<file path="src/rtl/pixel_scan_ctrl_if.sv">
// Host-side frame request/view bundle plus the per-group engine handshake of pixel_scan_ctrl.
// frame_cycles exists only when SCAN_FRAME_STATS_EN is defined.
interface pixel_scan_ctrl_if #(
  parameter int N = 32
);
  logic           frame_req;
  logic [N-1:0]   x_min_in;
  logic [N-1:0]   y_max_in;
  logic [1:0]     zoom_in;
  logic [3:0]     mbt_done;

  logic [15:0]    i_x;
  logic [15:0]    i_y;
  logic [N-1:0]   x_min;
  logic [N-1:0]   y_max;
  logic [1:0]     zoom_level;
  logic           rstMBT;
  logic           start;
  logic           busy;
  logic           frame_done;

`ifdef SCAN_FRAME_STATS_EN
  logic [31:0]    frame_cycles;

  modport master (
    input  frame_req, x_min_in, y_max_in, zoom_in, mbt_done,
    output i_x, i_y, x_min, y_max, zoom_level, rstMBT, start, busy, frame_done,
    output frame_cycles
  );

  modport slave (
    output frame_req, x_min_in, y_max_in, zoom_in, mbt_done,
    input  i_x, i_y, x_min, y_max, zoom_level, rstMBT, start, busy, frame_done,
    input  frame_cycles
  );
`else
  modport master (
    input  frame_req, x_min_in, y_max_in, zoom_in, mbt_done,
    output i_x, i_y, x_min, y_max, zoom_level, rstMBT, start, busy, frame_done
  );

  modport slave (
    output frame_req, x_min_in, y_max_in, zoom_in, mbt_done,
    input  i_x, i_y, x_min, y_max, zoom_level, rstMBT, start, busy, frame_done
  );
`endif
endinterface

</file>
<file path="src/rtl/pixel_scan_ctrl.sv">
// Raster frame sequencer: steps LANES pixels at a time, pulses engine reset/start and waits for all lanes.
// Define SCAN_FRAME_STATS_EN to add the saturating frame_cycles counter.
module pixel_scan_ctrl #(
  parameter int H_RES  = 640,
  parameter int V_RES  = 480,
  parameter int LANES  = 4,
  parameter int N      = 32,
  parameter int SETTLE = 4
) (
  input  logic              clk,
  input  logic              rst_n,
  pixel_scan_ctrl_if.master bus
);

  localparam logic [15:0] X_LAST      = 16'(H_RES - LANES);
  localparam logic [15:0] Y_LAST      = 16'(V_RES - 1);
  localparam logic [16:0] X_LIM       = 17'(H_RES);
  localparam logic [16:0] X_STEP      = 17'(LANES);
  localparam logic [15:0] SETTLE_LAST = 16'(SETTLE - 1);

  typedef enum logic [2:0] {
    S_IDLE,
    S_CLR,
    S_SETTLE,
    S_GO,
    S_WAIT,
    S_ADV,
    S_FIN
  } state_t;

  state_t       state;
  state_t       state_nxt;

  logic [15:0]  i_x_q;
  logic [15:0]  i_y_q;
  logic [15:0]  x_nxt;
  logic [15:0]  y_nxt;
  logic [15:0]  settle_q;
  logic [15:0]  settle_nxt;
  logic [3:0]   mask_q;
  logic [3:0]   mask_nxt;
  logic [3:0]   mask_acc;
  logic         first_q;
  logic         first_nxt;
  logic         accept;

  logic [N-1:0] x_min_q;
  logic [N-1:0] y_max_q;
  logic [1:0]   zoom_q;
  logic         rst_mbt_q;
  logic         start_q;
  logic         busy_q;
  logic         frame_done_q;

  logic [16:0]  x_sum;
  logic         last_group;

  // 17-bit sum so the end-of-line test cannot wrap
  assign x_sum      = {1'b0, i_x_q} + X_STEP;
  assign last_group = (i_x_q == X_LAST) && (i_y_q == Y_LAST);

  always_comb begin
    state_nxt  = state;
    x_nxt      = i_x_q;
    y_nxt      = i_y_q;
    settle_nxt = settle_q;
    mask_nxt   = mask_q;
    mask_acc   = 4'b0000;
    first_nxt  = first_q;
    accept     = 1'b0;

    unique case (state)
      S_IDLE: begin
        if (bus.frame_req) begin
          accept    = 1'b1;
          x_nxt     = 16'd0;
          y_nxt     = 16'd0;
          state_nxt = S_CLR;
        end
      end

      S_CLR: begin
        settle_nxt = 16'd0;
        state_nxt  = (SETTLE == 0) ? S_GO : S_SETTLE;
      end

      S_SETTLE: begin
        if (settle_q == SETTLE_LAST) begin
          settle_nxt = 16'd0;
          state_nxt  = S_GO;
        end else begin
          settle_nxt = settle_q + 16'd1;
        end
      end

      S_GO: begin
        mask_nxt  = 4'b0000;
        first_nxt = 1'b1;
        state_nxt = S_WAIT;
      end

      // Done levels left over from the previous group are still visible on the first WAIT cycle
      S_WAIT: begin
        first_nxt = 1'b0;
        mask_acc  = first_q ? 4'b0000 : (mask_q | bus.mbt_done);
        mask_nxt  = mask_acc;
        if (mask_acc == 4'b1111) begin
          state_nxt = S_ADV;
        end
      end

      S_ADV: begin
        if (x_sum < X_LIM) begin
          x_nxt = x_sum[15:0];
        end else begin
          x_nxt = 16'd0;
          y_nxt = i_y_q + 16'd1;
        end
        state_nxt = last_group ? S_FIN : S_CLR;
      end

      S_FIN: begin
        x_nxt     = 16'd0;
        y_nxt     = 16'd0;
        state_nxt = S_IDLE;
      end

      default: begin
        state_nxt = S_IDLE;
      end
    endcase
  end

  // Pulse outputs are decoded from the next state so they line up with the state they name
  always_ff @(posedge clk or negedge rst_n) begin
    if (!rst_n) begin
      state        <= S_IDLE;
      i_x_q        <= 16'd0;
      i_y_q        <= 16'd0;
      settle_q     <= 16'd0;
      mask_q       <= 4'b0000;
      first_q      <= 1'b0;
      x_min_q      <= '0;
      y_max_q      <= '0;
      zoom_q       <= 2'd0;
      rst_mbt_q    <= 1'b0;
      start_q      <= 1'b0;
      busy_q       <= 1'b0;
      frame_done_q <= 1'b0;
    end else begin
      state        <= state_nxt;
      i_x_q        <= x_nxt;
      i_y_q        <= y_nxt;
      settle_q     <= settle_nxt;
      mask_q       <= mask_nxt;
      first_q      <= first_nxt;
      if (accept) begin
        x_min_q <= bus.x_min_in;
        y_max_q <= bus.y_max_in;
        zoom_q  <= bus.zoom_in;
      end
      rst_mbt_q    <= (state_nxt == S_CLR);
      start_q      <= (state_nxt == S_GO);
      busy_q       <= (state_nxt != S_IDLE);
      frame_done_q <= (state_nxt == S_FIN);
    end
  end

  assign bus.i_x        = i_x_q;
  assign bus.i_y        = i_y_q;
  assign bus.x_min      = x_min_q;
  assign bus.y_max      = y_max_q;
  assign bus.zoom_level = zoom_q;
  assign bus.rstMBT     = rst_mbt_q;
  assign bus.start      = start_q;
  assign bus.busy       = busy_q;
  assign bus.frame_done = frame_done_q;

`ifdef SCAN_FRAME_STATS_EN
  logic [31:0] cyc_cnt_q;
  logic [31:0] frame_cycles_q;

  function automatic logic [31:0] sat_inc(input logic [31:0] v);
    return (v == 32'hFFFF_FFFF) ? v : v + 32'd1;
  endfunction

  // cyc_cnt_q counts the acceptance cycle onward; the ADV and FIN cycles are added when FIN is entered
  always_ff @(posedge clk or negedge rst_n) begin
    if (!rst_n) begin
      cyc_cnt_q      <= 32'd0;
      frame_cycles_q <= 32'd0;
    end else begin
      if (accept) begin
        cyc_cnt_q <= 32'd1;
      end else if (state != S_IDLE) begin
        cyc_cnt_q <= sat_inc(cyc_cnt_q);
      end
      if (state_nxt == S_FIN) begin
        frame_cycles_q <= sat_inc(sat_inc(cyc_cnt_q));
      end
    end
  end

  assign bus.frame_cycles = frame_cycles_q;
`endif

endmodule
</file>
<file path="src/flat_wrapper.sv">
// flat-port wrapper written by rule: the top's interface ports become plain ports
module pixel_scan_ctrl_flat 
#(
  parameter int H_RES  = 640,
  parameter int V_RES  = 480,
  parameter int LANES  = 4,
  parameter int N      = 32,
  parameter int SETTLE = 4
)
  (clk, rst_n, bus_frame_req, bus_x_min_in, bus_y_max_in, bus_zoom_in, bus_mbt_done, bus_i_x, bus_i_y, bus_x_min, bus_y_max, bus_zoom_level, bus_rstMBT, bus_start, bus_busy, bus_frame_done);
  pixel_scan_ctrl_if #(.N(N)) bus_i ();
  input  logic clk;
  input  logic rst_n;
  input wire logic [$bits(bus_i.frame_req)-1:0] bus_frame_req;
  input wire logic [$bits(bus_i.x_min_in)-1:0] bus_x_min_in;
  input wire logic [$bits(bus_i.y_max_in)-1:0] bus_y_max_in;
  input wire logic [$bits(bus_i.zoom_in)-1:0] bus_zoom_in;
  input wire logic [$bits(bus_i.mbt_done)-1:0] bus_mbt_done;
  output wire logic [$bits(bus_i.i_x)-1:0] bus_i_x;
  output wire logic [$bits(bus_i.i_y)-1:0] bus_i_y;
  output wire logic [$bits(bus_i.x_min)-1:0] bus_x_min;
  output wire logic [$bits(bus_i.y_max)-1:0] bus_y_max;
  output wire logic [$bits(bus_i.zoom_level)-1:0] bus_zoom_level;
  output wire logic [$bits(bus_i.rstMBT)-1:0] bus_rstMBT;
  output wire logic [$bits(bus_i.start)-1:0] bus_start;
  output wire logic [$bits(bus_i.busy)-1:0] bus_busy;
  output wire logic [$bits(bus_i.frame_done)-1:0] bus_frame_done;
  assign bus_i.frame_req = bus_frame_req;
  assign bus_i.x_min_in = bus_x_min_in;
  assign bus_i.y_max_in = bus_y_max_in;
  assign bus_i.zoom_in = bus_zoom_in;
  assign bus_i.mbt_done = bus_mbt_done;
  assign bus_i_x = bus_i.i_x;
  assign bus_i_y = bus_i.i_y;
  assign bus_x_min = bus_i.x_min;
  assign bus_y_max = bus_i.y_max;
  assign bus_zoom_level = bus_i.zoom_level;
  assign bus_rstMBT = bus_i.rstMBT;
  assign bus_start = bus_i.start;
  assign bus_busy = bus_i.busy;
  assign bus_frame_done = bus_i.frame_done;
  pixel_scan_ctrl #(.H_RES(H_RES), .V_RES(V_RES), .LANES(LANES), .N(N), .SETTLE(SETTLE)) u_core (.clk(clk), .rst_n(rst_n), .bus(bus_i));
endmodule
</file>
<file path="config.mk">
export PLATFORM = ihp-sg13g2
export DESIGN_NAME = pixel_scan_ctrl_flat
export DESIGN_NICKNAME = d
export VERILOG_FILES = /design/src/rtl/pixel_scan_ctrl_if.sv /design/src/rtl/pixel_scan_ctrl.sv /design/src/flat_wrapper.sv
export SDC_FILE = /design/constraint.sdc
export NUM_CORES = 1
export LEC_CHECK = 0
export ABC_AREA = 1
export BUFFER_PORTS_ARGS = -buffer_cell sg13g2_buf_2
export CAP_MARGIN = 20
export CORE_UTILIZATION = 55
export DETAILED_ROUTE_END_ITERATION = 8
export HOLD_SLACK_MARGIN = 0.06
export PLACE_DENSITY = 0.85
export SETUP_SLACK_MARGIN = 0.3
export SYNTH_ARGS = -nofsm -noshare
export SYNTH_HDL_FRONTEND = slang
export SYNTH_SLANG_ARGS = --single-unit
</file>
<file path="constraint.sdc">
create_clock -name clk -period 3.5 [get_ports clk]
set_input_delay 0.175 -clock clk [delete_from_list [all_inputs] [get_ports clk]]
set_output_delay 0.175 -clock clk [all_outputs]
set_load 0.005 [all_outputs]
</file>
Word-level counts from Yosys, hierarchy flattened
Cells that the tools add are included.

Word-level logic and storage cells: 58. Input port bits: 73. Bits in registers: 126. Output and inout bits: 102.

Multiplexer cells: 17. Reduce and logical (&&, ||, !) cells: 8. Bitwise operators: 1. $lt $le $gt $ge: 1. Add/sub/neg operators: 3. Equality and inequality tests: 15.

Operators by type and width (count): $pmux 16 s3 (2); $mux 16 (4); $add 16x1->16 const B (2); $pmux 16 s2 (1); $pmux 3 s6 (1); $add 16x3->17 const B (1); $lt 17x10->1 const B (1); $eq 16x10->1 const B (1); $eq 16x2->1 const B (1); $eq 16x9->1 const B (1); $eq 3x3->1 const B (4); $mux 3 (4); $eq 3x2->1 const B (3); $pmux 4 s2 (1); $eq 3x1->1 const B (2); $reduce_bool 3->1 (2); $eq 4x4->1 const B (1); $mux 4 (1); $ne 2x2->1 const B (2); $or 4x4->4 (1); $reduce_bool 2->1 (2); $logic_not 3->1 (1); $reduce_and 3->1 (1); $mux 1 (2); other kinds (3) (3).

Longest topological paths before layout
Gate-level depths: netlist of the first run.

Word-level depth: 6. Gate-level depth with buffers: 14. Mapped depth without buffers: 14.

Worst setup path after synthesis of the first run
OpenSTA, ideal clock, no wires.

Path type: register to register. Start: reg u_core.i_y_q[0] (netlist: u_core.bus.i_y[0]). End: reg u_core.i_y_q[15] (netlist: u_core.bus.i_y[15]). Period minus slack after synthesis: 1.331 ns. Stages on the path, launching flop included: 11. Data required time: 3.384 ns. Library setup time: 0.116 ns. Data arrival time: 1.215 ns. Path buffers: 0. Slack: 2.169 ns. Cells stage by stage: dfrbpq_1 -> nand2_2 -> nor3_2 -> nand3_1 -> nor3_2 -> nand3_1 -> nor3_2 -> nand3_1 -> nor2b_1 -> nand2b_2 -> nand2_2.

Word-level cells in the longest chain between the ends: 3.

Ends and longest elaborated chain: start, declared (line pixel_scan_ctrl.sv:35) `logic [15:0] i_y_q;`; start signal, assigned (line pixel_scan_ctrl.sv:153) `i_y_q <= y_nxt;`; $add 16x1->16 (line pixel_scan_ctrl.sv:117) `y_nxt = i_y_q + 16'd1;`; $mux 16 (line pixel_scan_ctrl.sv:113) `if (x_sum < X_LIM) begin`; $pmux 16 s3 (line pixel_scan_ctrl.sv:72) `unique case (state)`.

No other way between the ends. The select of a mux whose other input is x is not followed. A chain may end at the register's enable or synchronous reset.

Final worst setup path of the first run
Start: reg u_core.i_x_q[2] (netlist: u_core.bus.i_x[2]). End: reg u_core.i_y_q[15] (netlist: u_core.bus.i_y[15]).

Word-level cells in the longest chain between the ends: 4.

Ends and longest elaborated chain: start, declared (line pixel_scan_ctrl.sv:34) `logic [15:0] i_x_q;`; start signal, assigned (line pixel_scan_ctrl.sv:152) `i_x_q <= x_nxt;`; $add 16x3->17 (line pixel_scan_ctrl.sv:59) `assign x_sum = {1'b0, i_x_q} + X_STEP;`; $lt 17x10->1 (line pixel_scan_ctrl.sv:113); $ne 2x2->1 (no source line); $reduce_and 3->1 (no source line).

No other way between the ends.

==> flow_metrics.tcl, run 1 <==
set metrics [dict create \
    layout_min_cycle_time_ns 1.880 \
    htreeDepth 5 \
    initial_core_util 0.5720 \
    clockBufferDepth 3 \
    maxCapViolCount 0 \
    synth_comb_area_leader "simple AND/OR/NAND/NOR gates" \
    routabilityCongestion 0.4870 \
    via_per_inst 6.497 \
    die_w_um 164.4 \
    switchingPower_w 0.001306 \
    p_clk_frac 0.231 \
    yosys.area_share.xor_xnor 0.003151 \
    synth_compound_area_frac 0.05671 \
    hp-class "input port to asynchronous set/reset pin" \
    cts.sinks 118 \
    pwr-share-seq 0.528 \
    syn_inst 454 \
    grt_max_degree 17 \
    dr.pass1.iters 5 \
    timing.rr.end "u_core.bus.i_y[15]" \
    nets 835 \
    crit_type "flip-flop to flip-flop" \
    syn_area_um2 9214 \
    die_h_um 164.4 \
    drc 0 \
    antennaDiodeCount 0 \
    port_buffers 166 \
    yosys_warnings 1 \
    area_delta_synth_final_pct 40.23 \
    worstMarginPinSlew_ns 0.3034 \
    worstSkewPairLatency_ns 0.44 \
    hold_viol 0 \
    peakVddDrop_mv 7.395 \
    die-area_um2 27040 \
    overflow 0 \
    grt_usage 0.1373 \
    reg2reg_setup_slack_ns 1.62 \
    syn_avg_cell_area_um2 20.29 \
    cts-buffers-inserted 49 \
    critPathCaptureType "flip-flop" \
    min_period_over_period 0.5372 \
    power_switching_share 0.2569 \
    required_ns 3.81 \
    cts_setup_buffers 0 \
    intPower_w 0.003779 \
    r2r-start "u_core.bus.i_x[2]" \
    startpoint_type "flip-flop" \
    routed_wl_um 27350 \
    pin_count 175 \
    total_power_w 0.005086 \
    fmax_mhz 531.9 \
    p_leak_nw 337.7 \
    grt_pass1_vias 5021 \
    dp_hpwl_um 15460 \
    fin_setup_tns_ns 0 \
    synth-simple-area-share 0.1302 \
    combPwrFrac 0.241 \
    initialDrtViolationCount 374 \
    reg2regPathDepth 14 \
    fillers 493 \
    core_area_um2 16110 \
    wl_per_cell_um 35.52 \
    path_clk_slew_ns 0.04 \
    cts_tree "done" \
    ys_types 28 \
    synth-seq-cells 118 \
    drv_slew 0 \
    rows 33 \
    drive_gt1_frac 0.3039 \
    crit_fanout 8 \
    taps 0 \
    ant_nets 0 \
    relSlewSlack 0.8790 \
    vias 5003 \
    violations "fanout limit" \
    setup_viol 0 \
    crit_arrival_ns 2.19 \
    root_buffer "buf_4" \
    rsz0062_at_grt "no" \
    powerDensity_nw_per_um2 393.6 \
    grt_antenna_before_repair 0 \
    muxShareOfSynthArea 0.1300 \
    grt_pass1_wl_um 40520 \
    synth_seq_area_share 0.6274 \
    fin_worst_skew_ns 0.01623 \
    status "finished with violations" \
    drv_fanout 1 \
]
[logic make-up after synthesis]
kind of cell,count (synthesis)
and+or+nand+nor,133
DFF,118
muxes,66
buffers and inverters,78
AOI/OAI and AO/OA,56
xor gates and xnor gates,2
other,1
[placed cells by master, fill, tap and decap left out, types with 5 or more instances in the layout]
cell type	count
a21oi_1	27
buf_1	36
buf_2	166
buf_4	33
buf_8	16
dfrbpq_1	118
dlygate4sd3_1	70
inv_1	64
mux2_1	66
nand2_1	24
nand2_2	8
nand2b_1	7
nand3_1	28
nand4_1	7
nor2_1	24
nor2_2	5
nor2b_1	5
nor3_1	14
nor4_1	5
o21ai_1	25
tielo	8
[state kept, by name, summed over array words and instances (netlist names), 2 cells and up]
name,count
u_core.bus.x_min,32
u_core.bus.y_max,32
u_core.bus.i_y,16
u_core.settle_q,16
u_core.bus.i_x,8
u_core.mask_q,4
u_core.state,3
u_core.bus.zoom_level,2
[power by group through the flow]
stage               Clock, W  Sequential [W]  Combinational (W)
global route         0.00123         0.00271            0.00130
detailed placement         0         0.00266            0.00106
CTS                  0.00111         0.00265            0.00114
global placement           0         0.00264            0.00103
finish               0.00118         0.00269            0.00122
floorplan                  0         0.00263           0.000552
[worst max-delay path by stage]
stage	depth (start not counted)	startpoint	endpoint	slack (ns)
floorplan	10	u_core.bus.i_y[0]	u_core.bus.i_y[15]	2.17
global placement	7	u_core.state[2]	u_core.bus.y_max[8]	1.96
global route	14	u_core.bus.i_x[3]	u_core.bus.i_y[15]	1.47
CTS	7	u_core.state[2]	u_core.bus.y_max[4]	1.79
detailed placement	7	u_core.state[2]	u_core.bus.zoom_level[0]	1.85
finish	14	u_core.bus.i_x[2]	u_core.bus.i_y[15]	1.62
[layout make-up]
cell class                      instances  area, µm²  share of cell area
Inverter                               56      312.1             0.02415
Sequential cell                       118       5781              0.4474
Clock inverter                         10      54.43            0.004213
Multi-Input combinational cell        257       2948              0.2282
Tie cell                                8      58.06            0.004494
Clock buffer                           49      856.4             0.06628
Timing Repair Buffer                  272       2910              0.2253
[cell usage after synthesis]
master,instances,share of area
nor3_1,14,0.014
nor2_2,5,0.0059
nand4_1,7,0.0083
nand2b_1,7,0.0069
mux2_1,66,0.13
and3_1,1,0.0014
nand2_2,8,0.0095
a221oi_1,1,0.0016
a22oi_1,1,0.0012
nor2b_1,5,0.0049
nand3_1,28,0.028
buf_1,19,0.015
nand3b_1,1,0.0014
nand2b_2,1,0.0016
nand2_1,24,0.019
a21oi_1,27,0.027
inv_4,1,0.0012
xor2_1,2,0.0032
nor3_2,3,0.0053
dfrbpq_1,118,0.63
a21o_1,2,0.0028
inv_2,1,0.00079
tielo,1,0.00079
nor4_1,5,0.0059
o21ai_1,25,0.025
buf_2,3,0.0030
nor2_1,24,0.019
inv_1,54,0.032
[critical path: stages, from the launching register on]
cell and delay [ns]:
dfrbpq_1 0.22, nand2_1 0.11, nor2b_1 0.13, nand2_1 0.13, nor2_1 0.10, inv_1 0.09
nand2_1 0.08, o21ai_1 0.10, nand2_1 0.09, nand2_1 0.10, buf_1 0.16, nor2_2 0.19
nor2b_1 0.17, nand2b_2 0.06, nand2_2 0.04
[metal layers]
metal / global-route usage / vias to the layer above / wire, µm
Metal1: - / 2240 / -
Metal3: 0.1967 / 287 / 11530
Metal4: 0.01251 / 9 / 1894
Metal5: 0 / - / 51
Metal2: 0.3593 / 2467 / 13870
[stage by stage]
stage          hold WS, ns  cell area [µm²]  worst slack (ns)  utilization  instances
2_1_floorplan       0.2720             9264             2.169            -        461
3_3_place_gp        0.2919            10870             1.961       0.6747        641
3_5_place_dp        0.2975            10870             1.855       0.6747        641
4_1_cts             0.1774            12920             1.794       0.8022        770
5_1_grt             0.1856            12920             1.466       0.8022        770
6_report            0.1701            12920             1.620       0.8022        770
[repair_timing]
action | in CTS | in global routing
endpoints found under the hold margin | 70 | 0
hold buffers | 70 | 0
gates resized for setup | 0 | 0
No activity file was read; power rests on OpenSTA's default activity.
==> run 2: changes to the inputs <==
--- a/config.mk
+++ b/config.mk
@@ -5,13 +5,13 @@
 export SDC_FILE = /design/constraint.sdc
 export NUM_CORES = 1
 export LEC_CHECK = 0
-export ABC_AREA = 1
+export ABC_AREA = 0
 export BUFFER_PORTS_ARGS = -buffer_cell sg13g2_buf_2
 export CAP_MARGIN = 20
-export CORE_UTILIZATION = 55
+export CORE_UTILIZATION = 52
 export DETAILED_ROUTE_END_ITERATION = 8
 export HOLD_SLACK_MARGIN = 0.06
-export PLACE_DENSITY = 0.85
+export PLACE_DENSITY = 0.8
 export SETUP_SLACK_MARGIN = 0.3
 export SYNTH_ARGS = -nofsm -noshare
 export SYNTH_HDL_FRONTEND = slang
==> constraint.sdc (replaced) <==
create_clock -name clk -period 1.9 [get_ports clk]
set_input_delay 0.095 -clock clk [delete_from_list [all_inputs] [get_ports clk]]
set_output_delay 0.095 -clock clk [all_outputs]
set_load 0.005 [all_outputs]
==> run 2 against run 1 <==
Net effect: the run still ends with fanout limit unresolved; sequential power up 83%; non-clock buffer count up 16; via count rose by 4.4%; synthesized area grew 7.8%; utilization fell by 8.1 points; critical path depth is 7 lower; setup slack worse by 1.2 ns.
==> flow_metrics.tcl, run 2 <==
set metrics [dict create \
    status "finished with violations" \
    violations "fanout limit" \
    cts_tree "done" \
    syn_area_um2 9928 \
    final_common_cell "buf_2" \
    rsz0062_at_grt "no" \
    worstSkewPairLatency_ns 0.43 \
    grt_pass1_wl_um 40870 \
    fmax_mhz 674.9 \
    cts.sinks 118 \
    peakVddDrop_mv 15.11 \
    drv_slew 0 \
    reg2regPathDepth 7 \
    crit_buf_inv 2 \
    required_ns 2.19 \
    path_clk_slew_ns 0.04 \
    cp_cell_sequence "buf_2 -> nand3b_1 -> a221oi_1 -> or2_1 -> buf_1 -> o21ai_1 -> o21ai_1" \
    syn_inst 491 \
    startpoint_type "flip-flop" \
    yosysTopAreaCellShare 0.5822 \
    nets 871 \
    via_per_inst 6.479 \
    powerDensity_nw_per_um2 686.9 \
    crit_family "compound AO/OA/AOI/OAI gates" \
    htreeDepth 5 \
    r2r-start "u_core.state[2]" \
    critPathCaptureType "flip-flop" \
    worstMarginPinSlew_ns 0.3587 \
    hp-class "input port to flip-flop" \
    hold_viol 0 \
    maxCapViolCount 0 \
    synth_top_flop_cell "dfrbpq_1" \
    grt_usage 0.1209 \
    vias 5222 \
    area_delta_synth_final_pct 36.09 \
    holdPathEnd "u_core.bus.x_min[18]" \
    timing.rr.end "u_core.bus.i_y[14]" \
    layout_min_cycle_time_ns 1.482 \
    pin_count 175 \
    p_leak_nw 457.6 \
    taps 0 \
    die-area_um2 29990 \
    dr.pass1.iters 4 \
    crit_path_start "u_core.state[2]" \
    synth-seq-cells 118 \
    synth_seq_area_share 0.5822 \
    grt_antenna_before_repair 0 \
    core_area_um2 18750 \
    syn_avg_cell_area_um2 20.22 \
    grt_pass1_vias 5146 \
    yosys_warnings 1 \
    synth_top_cell_by_area "dfrbpq_1" \
    cpMaxStageDelayCell "dfrbpq_1" \
    ys_top_cells_by_area "dfrbpq_1, mux2_1, o21ai_1" \
    grt_max_degree 17 \
    cts-buffers-inserted 49 \
    drive_gt1_frac 0.2779 \
    relSlewSlack 0.8570 \
    wl_per_cell_um 34.06 \
    die_w_um 173.2 \
    synth.most_common_cell "dfrbpq_1" \
    initialDrtViolationCount 315 \
    fin_hold_ws_ns 0.2196 \
    overflow 0 \
    antennaDiodeCount 0 \
    most-common-layout-cells "buf_2, dfrbpq_1, dlygate4sd3_1" \
    setup_viol 0 \
    fin_worst_skew_ns 0.01424 \
    synth_common_cells "dfrbpq_1, mux2_1, o21ai_1" \
    initial_core_util 0.5296 \
    fin_setup_tns_ns 0 \
    crit_fanout 8 \
    port_buffers 166 \
    slowest_delay_ns 0.24 \
    drc 0 \
    clockBufferDepth 3 \
    ant_nets 0 \
    drv_fanout 1 \
    min_period_over_period 0.7799 \
    root_buffer "buf_4" \
    rows 36 \
    crit_type "flip-flop to flip-flop" \
    ys_types 34 \
    die_h_um 173.2 \
    worstHoldStart "bus_x_min_in[18]" \
    crit_arrival_ns 1.77 \
    reg2reg_setup_slack_ns 0.42 \
    routabilityCongestion 0.6125 \
    min_path_cells 3 \
    dp_hpwl_um 16390 \
    crit_path_frequent_cell "o21ai_1" \
    routed_wl_um 27460 \
]
## run 2: tightest hold or removal path, cell delays in order
cell           delay, ns
dlygate4sd3_1       0.34
buf_2               0.07
mux2_1              0.09
## run 2: layout make-up
type                            count  area (µm²)
Clock buffer                       49       856.4
Inverter                           11       59.88
Timing Repair Buffer              288        3059
Fill cell                         725        5235
Tie cell                            8       58.06
Sequential cell                   118        5781
Clock inverter                     10       54.43
Multi-Input combinational cell    322        3643
## run 2: where the power goes
part | switching (W) | total (W) | internal (W)
registers | 0.000414 | 0.00492 | 0.00451
clock network | 0.000843 | 0.00211 | 0.00127
logic | 0.00106 | 0.00225 | 0.00119
total | 0.00232 | 0.00928 | 0.00696
## run 2: worst max-delay path by stage
stage	slack, ns	endpoint	cells past startpoint
final	0.42	u_core.bus.i_y[14]	7
after global routing	0.31	u_core.bus.i_y[14]	7
after CTS	0.40	u_core.bus.i_y[14]	7
after detailed placement	0.45	u_core.bus.i_y[15]	7
after global placement	0.49	u_core.bus.i_y[5]	7
after floorplan	0.78	u_core.bus.i_y[14]	9
## run 2: cells by family (layout without fill, tap and decap cells)
kind of cell	Yosys count	after routing	synth area share
and+or+nand+nor	158	158	0.1477
xor gates and xnor gates	5	5	0.007310
other	1	8	0.0007310
buffers and inverters	50	358	0.05044
DFF	118	118	0.5822
muxes	67	67	0.1224
AOI/OAI and AO/OA	92	92	0.08917
## run 2: repair_timing
item,4_1_cts,5_1_grt
hold endpoints to repair,73,1
hold buffers,71,1
endpoints found under the setup margin,0,14
setup buffers,0,3
gates resized for setup,0,1
## run 2: layer usage
layer,wire length [µm],track usage
Metal2,13860,0.3132
Metal3,11930,0.1772
Metal4,1596,0.009739
Metal5,76,0.0008117
## run 2: stage by stage
stage          setup slack (ns)  area [µm²]  instances  utilization  power (W)
2_1_floorplan            0.7795        9979        498            -   0.005959
6_report                 0.4182       13510        806       0.7208   0.009281
3_3_place_gp             0.4896       11390        672       0.6077   0.006786
4_1_cts                  0.3952       13460        802       0.7182   0.008995
3_5_place_dp             0.4478       11390        672       0.6077   0.006866
5_1_grt                  0.3090       13510        806       0.7208   0.009612
==> run 3: changes to the inputs <==
--- a/config.mk
+++ b/config.mk
@@ -5,13 +5,13 @@
 export SDC_FILE = /design/constraint.sdc
 export NUM_CORES = 1
 export LEC_CHECK = 0
-export ABC_AREA = 0
+export ABC_AREA = 1
 export BUFFER_PORTS_ARGS = -buffer_cell sg13g2_buf_2
 export CAP_MARGIN = 20
-export CORE_UTILIZATION = 52
+export CORE_UTILIZATION = 51
 export DETAILED_ROUTE_END_ITERATION = 8
 export HOLD_SLACK_MARGIN = 0.06
-export PLACE_DENSITY = 0.8
+export PLACE_DENSITY = 0.79
 export SETUP_SLACK_MARGIN = 0.3
 export SYNTH_ARGS = -nofsm -noshare
 export SYNTH_HDL_FRONTEND = slang
==> constraint.sdc (replaced) <==
create_clock -name clk -period 1.5 [get_ports clk]
set_input_delay 0.075 -clock clk [delete_from_list [all_inputs] [get_ports clk]]
set_output_delay 0.075 -clock clk [all_outputs]
set_load 0.005 [all_outputs]
==> run 3 against run 2 <==
Net effect: the run ends with fanout limit, setup timing unresolved; non-clock buffer count up 98; utilization grew 8.1 points; total power is 32% higher; die area decreased by 4.3%; wire length up 6.2%; combinational power increased by 46%; clock power grew 27%; worst hold slack got worse by 0.0076 ns.
==> flow_metrics.tcl, run 3 (synthesis gave the netlist of run 1 again) <==
set metrics [dict create \
    nets 949 \
    rows 35 \
    stdcell_count 886 \
    drv_fanout 1 \
    path_clk_slew_ns 0.05 \
    placed_cells 648 \
    htreeDepth 5 \
    grt_pass1_vias 5037 \
    switchingPower_w 0.003088 \
    violations "fanout limit, setup timing" \
    fmax_mhz 655.3 \
    initial_core_util 0.5200 \
    grt_max_degree 17 \
    setup_viol 1 \
    drc 0 \
    required_ns 1.79 \
    min_period_over_period 1.017 \
    taps 0 \
    die_w_um 169.4 \
    p_leak_nw 372.3 \
    peakVddDrop_mv 15.10 \
    status "finished with violations" \
    r2r-start "u_core.settle_q[0]" \
    cts-buffers-inserted 49 \
    ant_nets 0 \
    fillers 560 \
    rsz0062_at_grt "yes" \
    wl_per_cell_um 32.92 \
    critPathCapture "u_core.settle_q[8]" \
    crit_fanout 2 \
    initialDrtViolationCount 547 \
    hp-class "input port to flip-flop" \
    reg2regPathDepth 16 \
    combPwrFrac 0.269 \
    fin_worst_skew_ns 0.01966 \
    pwr-share-seq 0.511 \
    relSlewSlack 0.8480 \
    grt_antenna_before_repair 0 \
    powerDensity_nw_per_um2 859.7 \
    port_buffers 166 \
    crit_path_start "u_core.settle_q[0]" \
    antennaDiodeCount 0 \
    intPower_w 0.009131 \
    dp_hpwl_um 15310 \
    reg2reg_setup_slack_ns -0.03 \
    routabilityCongestion 0.4829 \
    drive_gt1_frac 0.3747 \
    hold_viol 0 \
    final_common_cell "buf_2" \
    p_clk_frac 0.220 \
    layout_setup_ws_ns -0.02612 \
    cts_tree "done" \
    startpoint_type "flip-flop" \
    clockBufferDepth 3 \
    cts.sinks 118 \
    critPathCaptureType "flip-flop" \
    timing.rr.end "u_core.settle_q[8]" \
    crit_arrival_ns 1.82 \
    pin_count 175 \
    drv_slew 0 \
    grt_pass1_wl_um 39050 \
    grt_usage 0.1218 \
    die_h_um 169.4 \
    crit_type "flip-flop to flip-flop" \
    area_delta_synth_final_pct 54.25 \
    overflow 0 \
    via_per_inst 6.231 \
    power_switching_share 0.2527 \
    most-common-layout-cells "buf_2, buf_1, dfrbpq_1" \
    die-area_um2 28700 \
    worstMarginPinSlew_ns 0.3810 \
    layout_min_cycle_time_ns 1.526 \
    root_buffer "buf_4" \
    dp_slack_ns -0.05459 \
    worstSkewPairLatency_ns 0.44 \
    maxCapViolCount 0 \
    dr.pass1.iters 4 \
    fin_util 0.8022 \
    routed_wl_um 29170 \
    core_area_um2 17720 \
    vias 5521 \
]
## run 3: cell types whose count changed in the layout (fill, tap and decap cells not counted), sizes merged, moves of 5 or more
cell and delta:
o21ai -23, buf +100, and2 -6, a21o -8, nor4 -5, nand2 +5
nand3 +7, nand3b -6, inv +45
## run 3: layout make-up
cell class | count | area [µm²] | share of cell area
Inverter | 56 | 342.9 | 0.02413
Tie cell | 8 | 58.06 | 0.004085
Sequential cell | 118 | 5799 | 0.4080
Multi-Input combinational cell | 257 | 3144 | 0.2212
Clock inverter | 10 | 54.43 | 0.003830
Timing Repair Buffer | 386 | 3943 | 0.2774
Clock buffer | 51 | 870.9 | 0.06128
## run 3: power by group through the flow
stage               Clock, W  Combinational (W)  Sequential, W
floorplan                  0            0.00134        0.00614
finish               0.00269            0.00328        0.00625
global route         0.00283            0.00350        0.00631
global placement           0            0.00246        0.00614
detailed placement         0            0.00251        0.00619
CTS                  0.00259            0.00279        0.00615
## run 3: repair_timing
action,4_1_cts,5_1_grt
endpoints found under the setup margin,74,90
hold buffers,72,0
hold endpoints to repair,72,0
pin swaps,20,31
setup buffers,62,43
resized for setup,32,67
cloned,0,0
## run 3: layer usage
layer,wire (µm),part of all wire,track usage,vias up
Metal1,-,-,-,2468
Metal2,15260,0.52,0.3277,2645
Metal3,11160,0.38,0.1694,404
Metal4,2730,0.094,0.009871,4
Metal5,13,0.00045,0,-
## run 3: metrics by stage
step / cell area (µm²) / setup TNS (ns) / hold slack (ns) / total power (W)
after floorplan: 9313 / 0 / 0.1720 / 0.007480
after global placement: 10940 / 0 / 0.2679 / 0.008602
after detailed placement: 10940 / -0.05459 / 0.2688 / 0.008698
after CTS: 13610 / 0 / 0.1964 / 0.01152
after global routing: 14210 / -0.3943 / 0.1932 / 0.01264
final: 14210 / -0.02612 / 0.2121 / 0.01222
## run 3: worst max-delay path, cell delays in order (launching register included)
cell and delay [ns]:
dfrbpq_2 0.20, nand2_2 0.07, inv_4 0.04, nand2_2 0.06
nor2_2 0.07, nand2_2 0.07, buf_1 0.09, buf_1 0.07
buf_2 0.08, buf_2 0.07, buf_2 0.07, buf_1 0.06
buf_1 0.07, buf_1 0.07, o21ai_1 0.12, nand3_1 0.13
o21ai_1 0.06
## run 3: how the worst min path moves through the flow
stage	depth (start not counted)	from	slack, ns	to
floorplan	0	rst_n	0.17	u_core.bus.busy
global placement	2	bus_y_max_in[30]	0.27	u_core.bus.y_max[30]
detailed placement	2	bus_y_max_in[18]	0.27	u_core.bus.y_max[18]
CTS	3	bus_y_max_in[23]	0.20	u_core.bus.y_max[23]
global route	3	bus_x_min_in[2]	0.19	u_core.bus.x_min[2]
finish	3	bus_x_min_in[2]	0.21	u_core.bus.x_min[2]
